==> config.mk <==
export PLATFORM = ihp-sg13g2
export DESIGN_NAME = temp_period_meter
export DESIGN_NICKNAME = d
export VERILOG_FILES = /design/src/rtl/temp_period_meter.sv
export SDC_FILE = /design/constraint.sdc
export NUM_CORES = 1
export LEC_CHECK = 0
export ABC_AREA = 1
export CAP_MARGIN = 40
export CORE_ASPECT_RATIO = 1.2
export CORE_MARGIN = 20
export CORE_UTILIZATION = 50
export CTS_CLUSTER_DIAMETER = 200
export CTS_CLUSTER_SIZE = 4
export DETAILED_ROUTE_END_ITERATION = 10
export DONT_BUFFER_PORTS = 1
export PLACE_DENSITY = 0.64
export SLEW_MARGIN = 20
export SYNTH_ARGS = -nofsm -noshare
export SYNTH_HDL_FRONTEND = slang
export SYNTH_SLANG_ARGS = --single-unit
==> constraint.sdc <==
create_clock -name clk -period 2 [get_ports clk]
set_input_delay 0.5 -clock clk [delete_from_list [all_inputs] [get_ports clk]]
set_output_delay 0.5 -clock clk [all_outputs]
set_load 0.03 [all_outputs]
==> src/rtl/temp_period_meter.sv <==
// Period/duty meter for a ring-oscillator temperature sensor: synchronises the comparator output,
// counts cycles per period and reports a windowed average with a saturation flag.
//
// state    | meaning
// ---------+---------------------------------------------------------------
// ST_IDLE  | measurement disabled; cnt/acc/win/povf held at zero
// ST_ARM   | waiting for the first edge; the partial period before it is discarded
// ST_COUNT | counting periods; each edge closes one period and feeds the window
module temp_period_meter #(
    parameter int CNT_W       = 12,
    parameter int AVG_LOG2    = 2,
    parameter int SYNC_STAGES = 2,
    parameter int MODE        = 0
) (
    input  logic             clk,
    input  logic             rst_n,
    input  logic             enable,
    input  logic             analog_out,
    output logic [CNT_W-1:0] b,
    output logic             valid,
    output logic             ovf,
    output logic             busy
);
    localparam int ACC_W = CNT_W + AVG_LOG2;
    // A zero-width window counter is not legal; with no averaging it stays at 0 and every edge ends a window.
    localparam int WIN_W = (AVG_LOG2 > 0) ? AVG_LOG2 : 1;
    localparam logic [WIN_W-1:0] WIN_LAST  = WIN_W'((1 << AVG_LOG2) - 1);
    localparam logic [CNT_W-1:0] CNT_MAX   = '1;
    localparam logic [CNT_W-1:0] CNT_START = (MODE == 1) ? CNT_W'(1) : '0;

    typedef enum logic [1:0] {ST_IDLE, ST_ARM, ST_COUNT} state_t;

    state_t                 r_state;
    logic [SYNC_STAGES-1:0] r_sync;
    logic                   r_s_d;
    logic [CNT_W-1:0]       r_cnt;
    logic [ACC_W-1:0]       r_acc;
    logic [WIN_W-1:0]       r_win;
    logic                   r_povf;
    logic [CNT_W-1:0]       r_b;
    logic                   r_valid;
    logic                   r_ovf;

    logic                   w_s;
    logic                   w_edge;
    logic                   w_win_done;
    logic [ACC_W-1:0]       w_sum;

    assign w_s        = r_sync[SYNC_STAGES-1];
    assign w_edge     = w_s & ~r_s_d;
    assign w_win_done = (r_win == WIN_LAST);
    assign w_sum      = r_acc + ACC_W'(r_cnt);

    always_ff @(posedge clk or negedge rst_n) begin
        if (!rst_n) begin
            r_sync <= '0;
            r_s_d  <= 1'b0;
        end else begin
            r_sync <= {r_sync[SYNC_STAGES-2:0], analog_out};
            r_s_d  <= w_s;
        end
    end

    always_ff @(posedge clk or negedge rst_n) begin
        if (!rst_n) begin
            r_state <= ST_IDLE;
            r_cnt   <= '0;
            r_acc   <= '0;
            r_win   <= '0;
            r_povf  <= 1'b0;
            r_b     <= '0;
            r_valid <= 1'b0;
            r_ovf   <= 1'b0;
        end else begin
            r_valid <= 1'b0;
            // Dropping enable wins over any edge in flight, including a window-completing one.
            if (!enable) begin
                r_state <= ST_IDLE;
                r_cnt   <= '0;
                r_acc   <= '0;
                r_win   <= '0;
                r_povf  <= 1'b0;
            end else begin
                case (r_state)
                    ST_IDLE: begin
                        r_state <= ST_ARM;
                        r_cnt   <= '0;
                        r_acc   <= '0;
                        r_win   <= '0;
                        r_povf  <= 1'b0;
                    end
                    ST_ARM: begin
                        if (w_edge) begin
                            r_state <= ST_COUNT;
                            r_cnt   <= CNT_START;
                        end
                    end
                    ST_COUNT: begin
                        if (w_edge) begin
                            r_cnt <= CNT_START;
                            if (w_win_done) begin
                                r_b     <= CNT_W'(w_sum >> AVG_LOG2);
                                r_ovf   <= r_povf | (r_cnt == CNT_MAX);
                                r_valid <= 1'b1;
                                r_acc   <= '0;
                                r_win   <= '0;
                                r_povf  <= 1'b0;
                            end else begin
                                r_acc <= w_sum;
                                r_win <= r_win + WIN_W'(1);
                            end
                        end else if ((MODE == 1) || !w_s) begin
                            if (r_cnt != CNT_MAX) begin
                                r_cnt <= r_cnt + CNT_W'(1);
                                if (r_cnt == CNT_MAX - CNT_W'(1))
                                    r_povf <= 1'b1;
                            end
                        end
                    end
                    default: r_state <= ST_IDLE;
                endcase
            end
        end
    end

    assign b     = r_b;
    assign valid = r_valid;
    assign ovf   = r_ovf;
    assign busy  = (r_state != ST_IDLE);
endmodule

* Word-level counts from Yosys, hierarchy flattened
Cells that the tools add are included.
** Word-level totals
- Register bits after elaboration :: 48
- Input port bits :: 4
- Output and inout bits :: 15
- Logic and storage cells :: 66
** Cells by class
- Add/subtract/negate cells :: 3
- Eq/ne operators :: 15
- Multiplexer cells :: 28
- Bitwise operators :: 3
- Reduce and logical (&&, ||, !) cells :: 7
** Operator list (number)
- 12-bit 2-to-1 mux :: 5
- 14-bit 2-to-1 mux :: 3
- 12-bit case mux with 3 select lines :: 1
- 14-bit case mux with 2 select lines :: 1
- 12-bit == test (second input constant) :: 2
- 4-bit != test (second input constant) :: 4
- 14-bit by 12-bit adder with 14-bit output :: 1
- 12-bit by 1-bit adder with 12-bit output (second input constant) :: 1
- 12-bit != test (second input constant) :: 1
- 1-bit 2-to-1 mux :: 10
- 2-bit 2-to-1 mux :: 5
- 4-bit AND reduction :: 2
- 3-bit != test (second input constant) :: 2
- 2-bit case mux with 3 select lines :: 1
- 5-bit AND reduction :: 1
- 2-bit == test (second input constant) :: 2
- 4-bit by 1-bit != test with 1-bit output (second input constant) :: 1
- 2-bit case mux with 2 select lines :: 1
- 2-bit AND reduction :: 2
- 3-bit by 1-bit != test with 1-bit output (second input constant) :: 1
- 2-bit by 1-bit adder with 2-bit output (second input constant) :: 1
- 2-bit by 1-bit == test with 1-bit output (second input constant) :: 1
- 2-bit logical NOT :: 1
- 2-bit != test (second input constant) :: 1
- 5 further kinds :: 5

* Logic depth before layout (Yosys ltp)
Gate-level depths: netlist of the first run.
- Depth after elaboration :: 7
- Gate-level depth with buffers :: 20
- Gate-level depth less buffers :: 20

* Worst setup path before layout of the first run
No wires, ideal clock.
- Kind :: input-to-reg
- Start :: input enable
- End :: register r_cnt[11]
- Library setup time :: 0.125 ns
- Arrival :: 1.676 ns
- Data required time :: 1.875 ns
- Slack :: 0.199 ns
- Stages on the path :: 19
- Path buffers :: 0
- Cell sequence :: inv_1 -> nor3_2 -> inv_1 -> nor2_2 -> inv_2 -> o21ai_1 -> o21ai_1 -> nand2_2 -> inv_4 -> nand3_1 -> inv_2 -> nand2_2 -> nor3_2 -> nand3_1 -> nor2_2 -> nand2_2 -> nor2_2 -> inv_2 -> a21oi_2
** On the way
- Longest elaborated chain between the ends :: 2
- Elaborated cells on any way between the ends :: 6
- Classes of those cells :: eq/ne: 4; mux: 1; reduce/logical: 1
** Ends and longest elaborated chain
- from (decl) :: RTL line 17 : input logic enable,
- 4-bit by 1-bit != test with 1-bit output (no source line) (tied with other cells)
- 4-bit AND reduction (no source line)
- to (signal assigned) :: RTL line 114 : r_cnt <= r_cnt + CNT_W'(1);
- to (decl) :: RTL line 36 : logic [CNT_W-1:0] r_cnt;
Parallel ways exist; a longest one is shown, timed or not.
A chain may end at the register's enable or synchronous reset.

* Worst setup path in the final report of the first run
Ends and elaborated chain as after synthesis.

==> run_results.csv, run 1 <==
group,metric,value,unit
timing,fin_setup_tns,0,ps
timing,post-route-period-util,0.8686,
routing,drt_iter0_markers,63,
clocking,cts_tree,"done",
synthesis,synth_nets,295,
synthesis,syn_inst,291,
placed_design,dp_hpwl,4685,um
grt,gr-usage-all-layers,0.05388,
timing,postLayoutSetupSlackWorst,262.9,ps
routing,remaining_drc_errors,0,
clocking,clk_path_buf_depth,2,
layout,drive_above_1_share,0.09539,
routing,vias,1773,
synthesis,ys_types,24,
synthesis,synth_warnings,1,
timing,grt_setup_unrepaired,"no",
routing,totalWireLength,6407,um
clocking,clkTransAtPathRegs,40,ps
timing,fin_skew,6.646,ps
grt,antenna_found_initial,0,
grt,grt_pass1_wl,10630,um
timing,worst_pin_slew,283.9,ps
clocking,cts_inserted_buffers,9,
power,irDropWorstVdd,3408,uV
grt,grt_max_degree,49,
routing,via_per_inst,5.832,
timing,drv_fanout,0,
placed_design,gp_congestion,0.4779,
floorplan,coreArea,8397,um^2
floorplan,dieWidth,125.7,um
run_status,status,"completed",
grt,grt_pass1_vias,1775,
critical_path,critPathSlowestCell,"nand3_1",
synthesis,yosys.area.top_type,"dfrbpq_1",
critical_path,crit_path_start_kind,"input pin",
clocking,insertion_delay,230,ps
power,powerDensity,373.9,nW/um^2
layout,n_antenna_cell,0,
timing,relSlewSlack,0.8868,
critical_path,cp-end-kind,"flip-flop",
run,maxCapViolations,0,
synthesis,ys_seq_area_frac,0.5342,
power,total_leakage_power,253.6,nW
layout,post-route-util,0.5443,
synthesis,syn_area_per_cell,15.13,um^2
critical_path,critPathRequiredTime,2110,ps
routing,dr.pass1.iters,4,
critical_path,crit_fanout,6,
synthesis,synth.top_cell.area_share,0.5342,
routing,post_drt_wl_per_cell,21.08,um
clocking,htree_levels,3,
placed_design,io_buffers,0,
floorplan,fp.dieH,142.8,um
floorplan,io_pins,19,
worst_hold_path,hp-class,"reg -> reg",
grt,grt-ovfl-total,0,
floorplan,row_count,26,
synthesis,synth-seq-cells,48,
routing,ant_nets,0,
floorplan,initial_core_util,0.5242,
synthesis,syn-cell-area,4402,um^2
synthesis,synth_area_leaders,"dfrbpq_1 53%, nand2_1 11%, nor2_1 4.8%",
timing,timing.fmax,0.5757,GHz
layout,final.fill_count,479,
layout,mostFrequentLayoutCell,"nand2_1",
power,power,1.709,mW
critical_path,path_cells,"inv_1, nor3_2, inv_1, nor2_2, inv_2, o21ai_1, o21ai_1, nand2_2, inv_4, nand3_1, inv_2, nand2_2, nor3_2, nand3_1, nor2_2, nand2_2, nor2_2, inv_2, a21oi_2",
timing,final_max_slew_viol_count,0,
floorplan,die_area,17940,um^2
critical_path,worstSetupPathType,"in -> reg",
timing,finalHoldViolations,0,
critical_path,worst_ep_arrival_time,1850,ps
floorplan,taps,0,
layout,syn2layout_area_growth,3.833,%
timing,finalSetupViolations,0,
clocking,cts-root-buf,"buf_4",
layout,final_cell_mix,"63 x nand2_1, 48 x dfrbpq_1, 38 x inv_1",
critical_path,critical-path-max-stage-delay,140,ps
placed_design,dp_slack,20.79,ps
timing,finalCriticalPeriod,1737,ps
clocking,cts_sinks,48,
layout,fin_nets,310,
==> worst paths after layout <==
check	startpoint	endpoint	cells after the start	slack (ps)
min in group asynchronous	rst_n	b[11]	0	360
hold / removal	r_sync[0]	r_sync[1]	0	200
setup reg to reg	r_cnt[1]	r_acc[12]	18	300
hold reg to reg	r_sync[0]	r_sync[1]	0	200
setup / recovery	enable	r_cnt[11]	19	260
max in group asynchronous	rst_n	r_s_d	0	1590
==> routing by layer <==
metal | vias to the layer above | global-route usage | wire [um]
Metal5 | - | 0 | 0
Metal4 | 0 | 0 | 107
Metal3 | 27 | 0.08519 | 2870
Metal2 | 761 | 0.1374 | 3429
Metal1 | 985 | - | -
==> per-stage QoR <==
stage	instances	area (um^2)	hold WS [ps]
3_3_place_gp	294	4425	184.3
4_1_cts	303	4556	199.4
5_1_grt	304	4570	200.6
2_1_floorplan	291	4402	183.6
3_5_place_dp	294	4425	187.4
6_report	304	4570	197.2
==> final cells by class <==
| cell class | count | area (um^2) | share of cell area |
|---|---|---|---|
| clock buffer | 9 | 130.6 | 0.02858 |
| inverter | 44 | 257.6 | 0.05637 |
| multi-input combinational | 195 | 1771 | 0.3875 |
| sequential | 48 | 2351 | 0.5145 |
| timing repair buffer | 8 | 59.88 | 0.01310 |
==> synth_stat cells (all sizes together) <==
cell type / n
a21oi: 18
and2: 2
buf: 4
dfrbpq: 48
inv: 44
mux2: 3
nand2: 67
nand2b: 6
nand3: 12
nand3b: 1
nand4: 3
nor2: 33
nor2b: 2
nor3: 12
nor4: 3
o21ai: 18
xnor2: 3
xor2: 12
==> kinds of logic (layout without fill, tap and decap cells) <==
| logic type | count (synthesis) | count (layout) | share of synthesized area |
|---|---|---|---|
| and+or+nand+nor | 141 | 141 | 0.2634 |
| buffers and inverters | 48 | 61 | 0.06513 |
| xor gates and xnor gates | 15 | 15 | 0.04946 |
| AOI/OAI and AO/OA | 36 | 36 | 0.07543 |
| muxes | 3 | 3 | 0.01237 |
| DFF | 48 | 48 | 0.5342 |
==> repair_timing <==
| action | CTS | global route |
|---|---|---|
| gates resized for setup | 0 | 2 |
| hold buffers | 0 | 0 |
| setup endpoints to repair | 0 | 5 |
| setup buffers | 0 | 1 |
==> report_power, final <==
part,switching [mW],total [mW],internal (mW)
Sequential,0.00589,1.31,1.31
Combinational,0.0250,0.0343,0.00926
Clock,0.196,0.361,0.165
Total,0.227,1.71,1.48
==> worst max-delay path: cells and delay by family <==
family | cells | cell delay (ps)
AND/OR/NAND/NOR | 10 | 870
buffers and inverters | 6 | 270
AO/OA/AOI/OAI | 3 | 210
==> state kept, by name, indices dropped and copies added (netlist names) <==
name / flops
b: 12
ovf: 1
r_acc: 14
r_cnt: 12
r_povf: 1
r_s_d: 1
r_state: 2
r_sync: 2
r_win: 2
valid: 1
(Power assumes the default switching activity.)
==> run 2, diff against run 1 <==
Settings changed: PLACE_DENSITY 0.64 to unset, PLACE_DENSITY_LB_ADDON set to 0.3.
==> run 2 against run 1 <==
  * Cell area decreased by 0.48%
  * Clock skew decreased by 1.5 ps
  * First-iteration DRC count increased by 75%
  * Count of clock-buffer cells in the layout unchanged
  * Sequential share of layout area increased by 0.25 points
  * Critical path depth unchanged
  * Critical path type unchanged
  * Critical endpoint is now r_cnt[10]
  * Highest routed layer unchanged
==> run_results.csv, run 2 (synthesis results as in run 1) <==
group,metric,value,unit
routing,post_drt_wl_per_cell,20.22,um
floorplan,fp.dieH,142.8,um
clocking,clkTransAtPathRegs,40,ps
critical_path,critPathSlowestCell,"nand3_1",
timing,finalHoldViolations,0,
timing,timing.fmax,0.5782,GHz
clocking,htree_levels,3,
timing,worst_pin_slew,272.4,ps
placed_design,gp_congestion,0.4850,
clocking,cts-resized-gates,0,
floorplan,die_area,17940,um^2
timing,fin_skew,5.173,ps
grt,grt_pass1_vias,1740,
timing,finalSetupViolations,0,
critical_path,crit_fanout,6,
grt,grt_max_degree,49,
layout,fin_nets,308,
critical_path,cp-end-kind,"flip-flop",
worst_hold_path,hp-class,"reg -> reg",
critical_path,crit_path_start_kind,"input pin",
grt,grt_use_metal4,0,
routing,dr.pass1.iters,4,
grt,grt_pass1_wl,9979,um
critical_path,critPathRequiredTime,2100,ps
run_status,status,"completed",
power,total_leakage_power,257.2,nW
routing,via_per_inst,5.772,
floorplan,initial_core_util,0.5242,
layout,largest_register,"r_acc",
layout,final_cells,302,
layout,drive_above_1_share,0.08940,
critical_path,worstSetupPathType,"in -> reg",
timing,fin_setup_tns,0,ps
placed_design,io_buffers,0,
clocking,clk_path_buf_depth,2,
clocking,cts_inserted_buffers,9,
timing,post-route-period-util,0.8647,
layout,final_cell_mix,"64 x nand2_1, 48 x dfrbpq_1, 38 x inv_1",
grt,grt-busiest-layer,"Metal2",
critical_path,cp_top_family,"simple AND/OR/NAND/NOR gates",
grt,gr-usage-metal2,0.1239,
critical_path,critical-path-max-stage-delay,140,ps
grt,grt_use_metal3,0.08261,
placed_design,dp_hpwl,4468,um
timing,relSlewSlack,0.8914,
timing,finalCriticalPeriod,1729,ps
timing,drv_fanout,0,
critical_path,worst_ep_arrival_time,1830,ps
floorplan,taps,0,
routing,totalWireLength,6105,um
critical_path,path_buf_inv,6,
power,powerDensity,375.0,nW/um^2
layout,syn2layout_area_growth,3.339,%
run,maxCapViolations,0,
routing,vias,1743,
routing,drt_iter0_markers,110,
floorplan,coreArea,8397,um^2
clocking,postCtsHoldBufs,0,
floorplan,dieWidth,125.7,um
layout,largest_reg_flops,14,
placed_design,dp.cells,293,
timing,grt_setup_unrepaired,"no",
layout,mostFrequentLayoutCell,"nand2_1",
clocking,postCtsSetupBuffers,0,
critical_path,path_cells,"inv_1, nor3_2, inv_1, nor2_2, inv_2, o21ai_1, o21ai_1, nand2_2, inv_4, nand3_1, inv_2, nand2_2, nor3_2, nand3_1, nor2_2, nand2_2, inv_1, nor2_1, nor3_2",
floorplan,row_count,26,
power,irDropWorstVdd,2476,uV
routing,ant_nets,0,
layout,n_antenna_cell,0,
routing,remaining_drc_errors,0,
grt,grt-ovfl-total,0,
grt,gr-usage-all-layers,0.05027,
floorplan,io_pins,19,
timing,final_max_slew_viol_count,0,
clocking,cts_sinks,48,
clocking,insertion_delay,230,ps
clocking,cts_tree,"done",
grt,antenna_found_initial,0,
clocking,cts-root-buf,"buf_4",
run 2: cell count changes in the layout (fill, tap and decap cells not counted):
| cell | previous run | this run |
|---|---|---|
| buf_1 | 7 | 5 |
| nand2_1 | 63 | 64 |
| nand2_2 | 4 | 3 |
| nor2_1 | 28 | 29 |
| nor2_2 | 5 | 4 |
run 2: layout make-up:
class	instances	area [um^2]
sequential	48	2351
fill	474	3848
clock buffer	9	130.6
inverter	44	257.6
multi-input combinational	195	1764
timing repair buffer	6	45.36
run 2: worst register-to-register path, delay by kind of cell, from the launching register on:
kind | cells | stage delay (ps)
AOI/OAI and AO/OA | 2 | 300
DFF | 1 | 210
and+or+nand+nor | 16 | 1090
run 2: layer usage:
layer	vias to the layer above	wire length, um
Metal5	-	0
Metal4	0	78
Metal3	18	2838
Metal2	744	3188
Metal1	981	-
run 2: per-stage QoR:
| stage | instance area [um^2] | power [mW] | hold WS (ps) | setup slack [ps] | util |
|---|---|---|---|---|---|
| after detailed placement | 4418 | 1.364 | 187.4 | 48.50 | 0.5261 |
| after global routing | 4549 | 1.756 | 200.1 | 27.09 | 0.5417 |
| after global placement | 4418 | 1.363 | 185.8 | 114.7 | 0.5261 |
| final | 4549 | 1.706 | 198.0 | 270.6 | 0.5417 |
| after floorplan | 4402 | 1.355 | 183.6 | 198.8 | - |
| after CTS | 4549 | 1.720 | 199.8 | 272.3 | 0.5417 |
run 2: power by group:
part	total (mW)	switching, mW	internal, mW
clock network	0.358	0.193	0.165
registers	1.31	0.00585	1.31
logic	0.0340	0.0251	0.00894
run 2: worst paths after layout:
check | endpoint | start | slack [ps] | cells after the start
worst min register to register | r_sync[1] | r_sync[0] | 200 | 0
max in group asynchronous | b[4] | rst_n | 1580 | 0
min in group asynchronous | b[9] | rst_n | 370 | 0
worst max-delay path | r_cnt[10] | enable | 270 | 19
worst max register to register | b[8] | r_cnt[0] | 280 | 18
worst min-delay path | r_sync[1] | r_sync[0] | 200 | 0
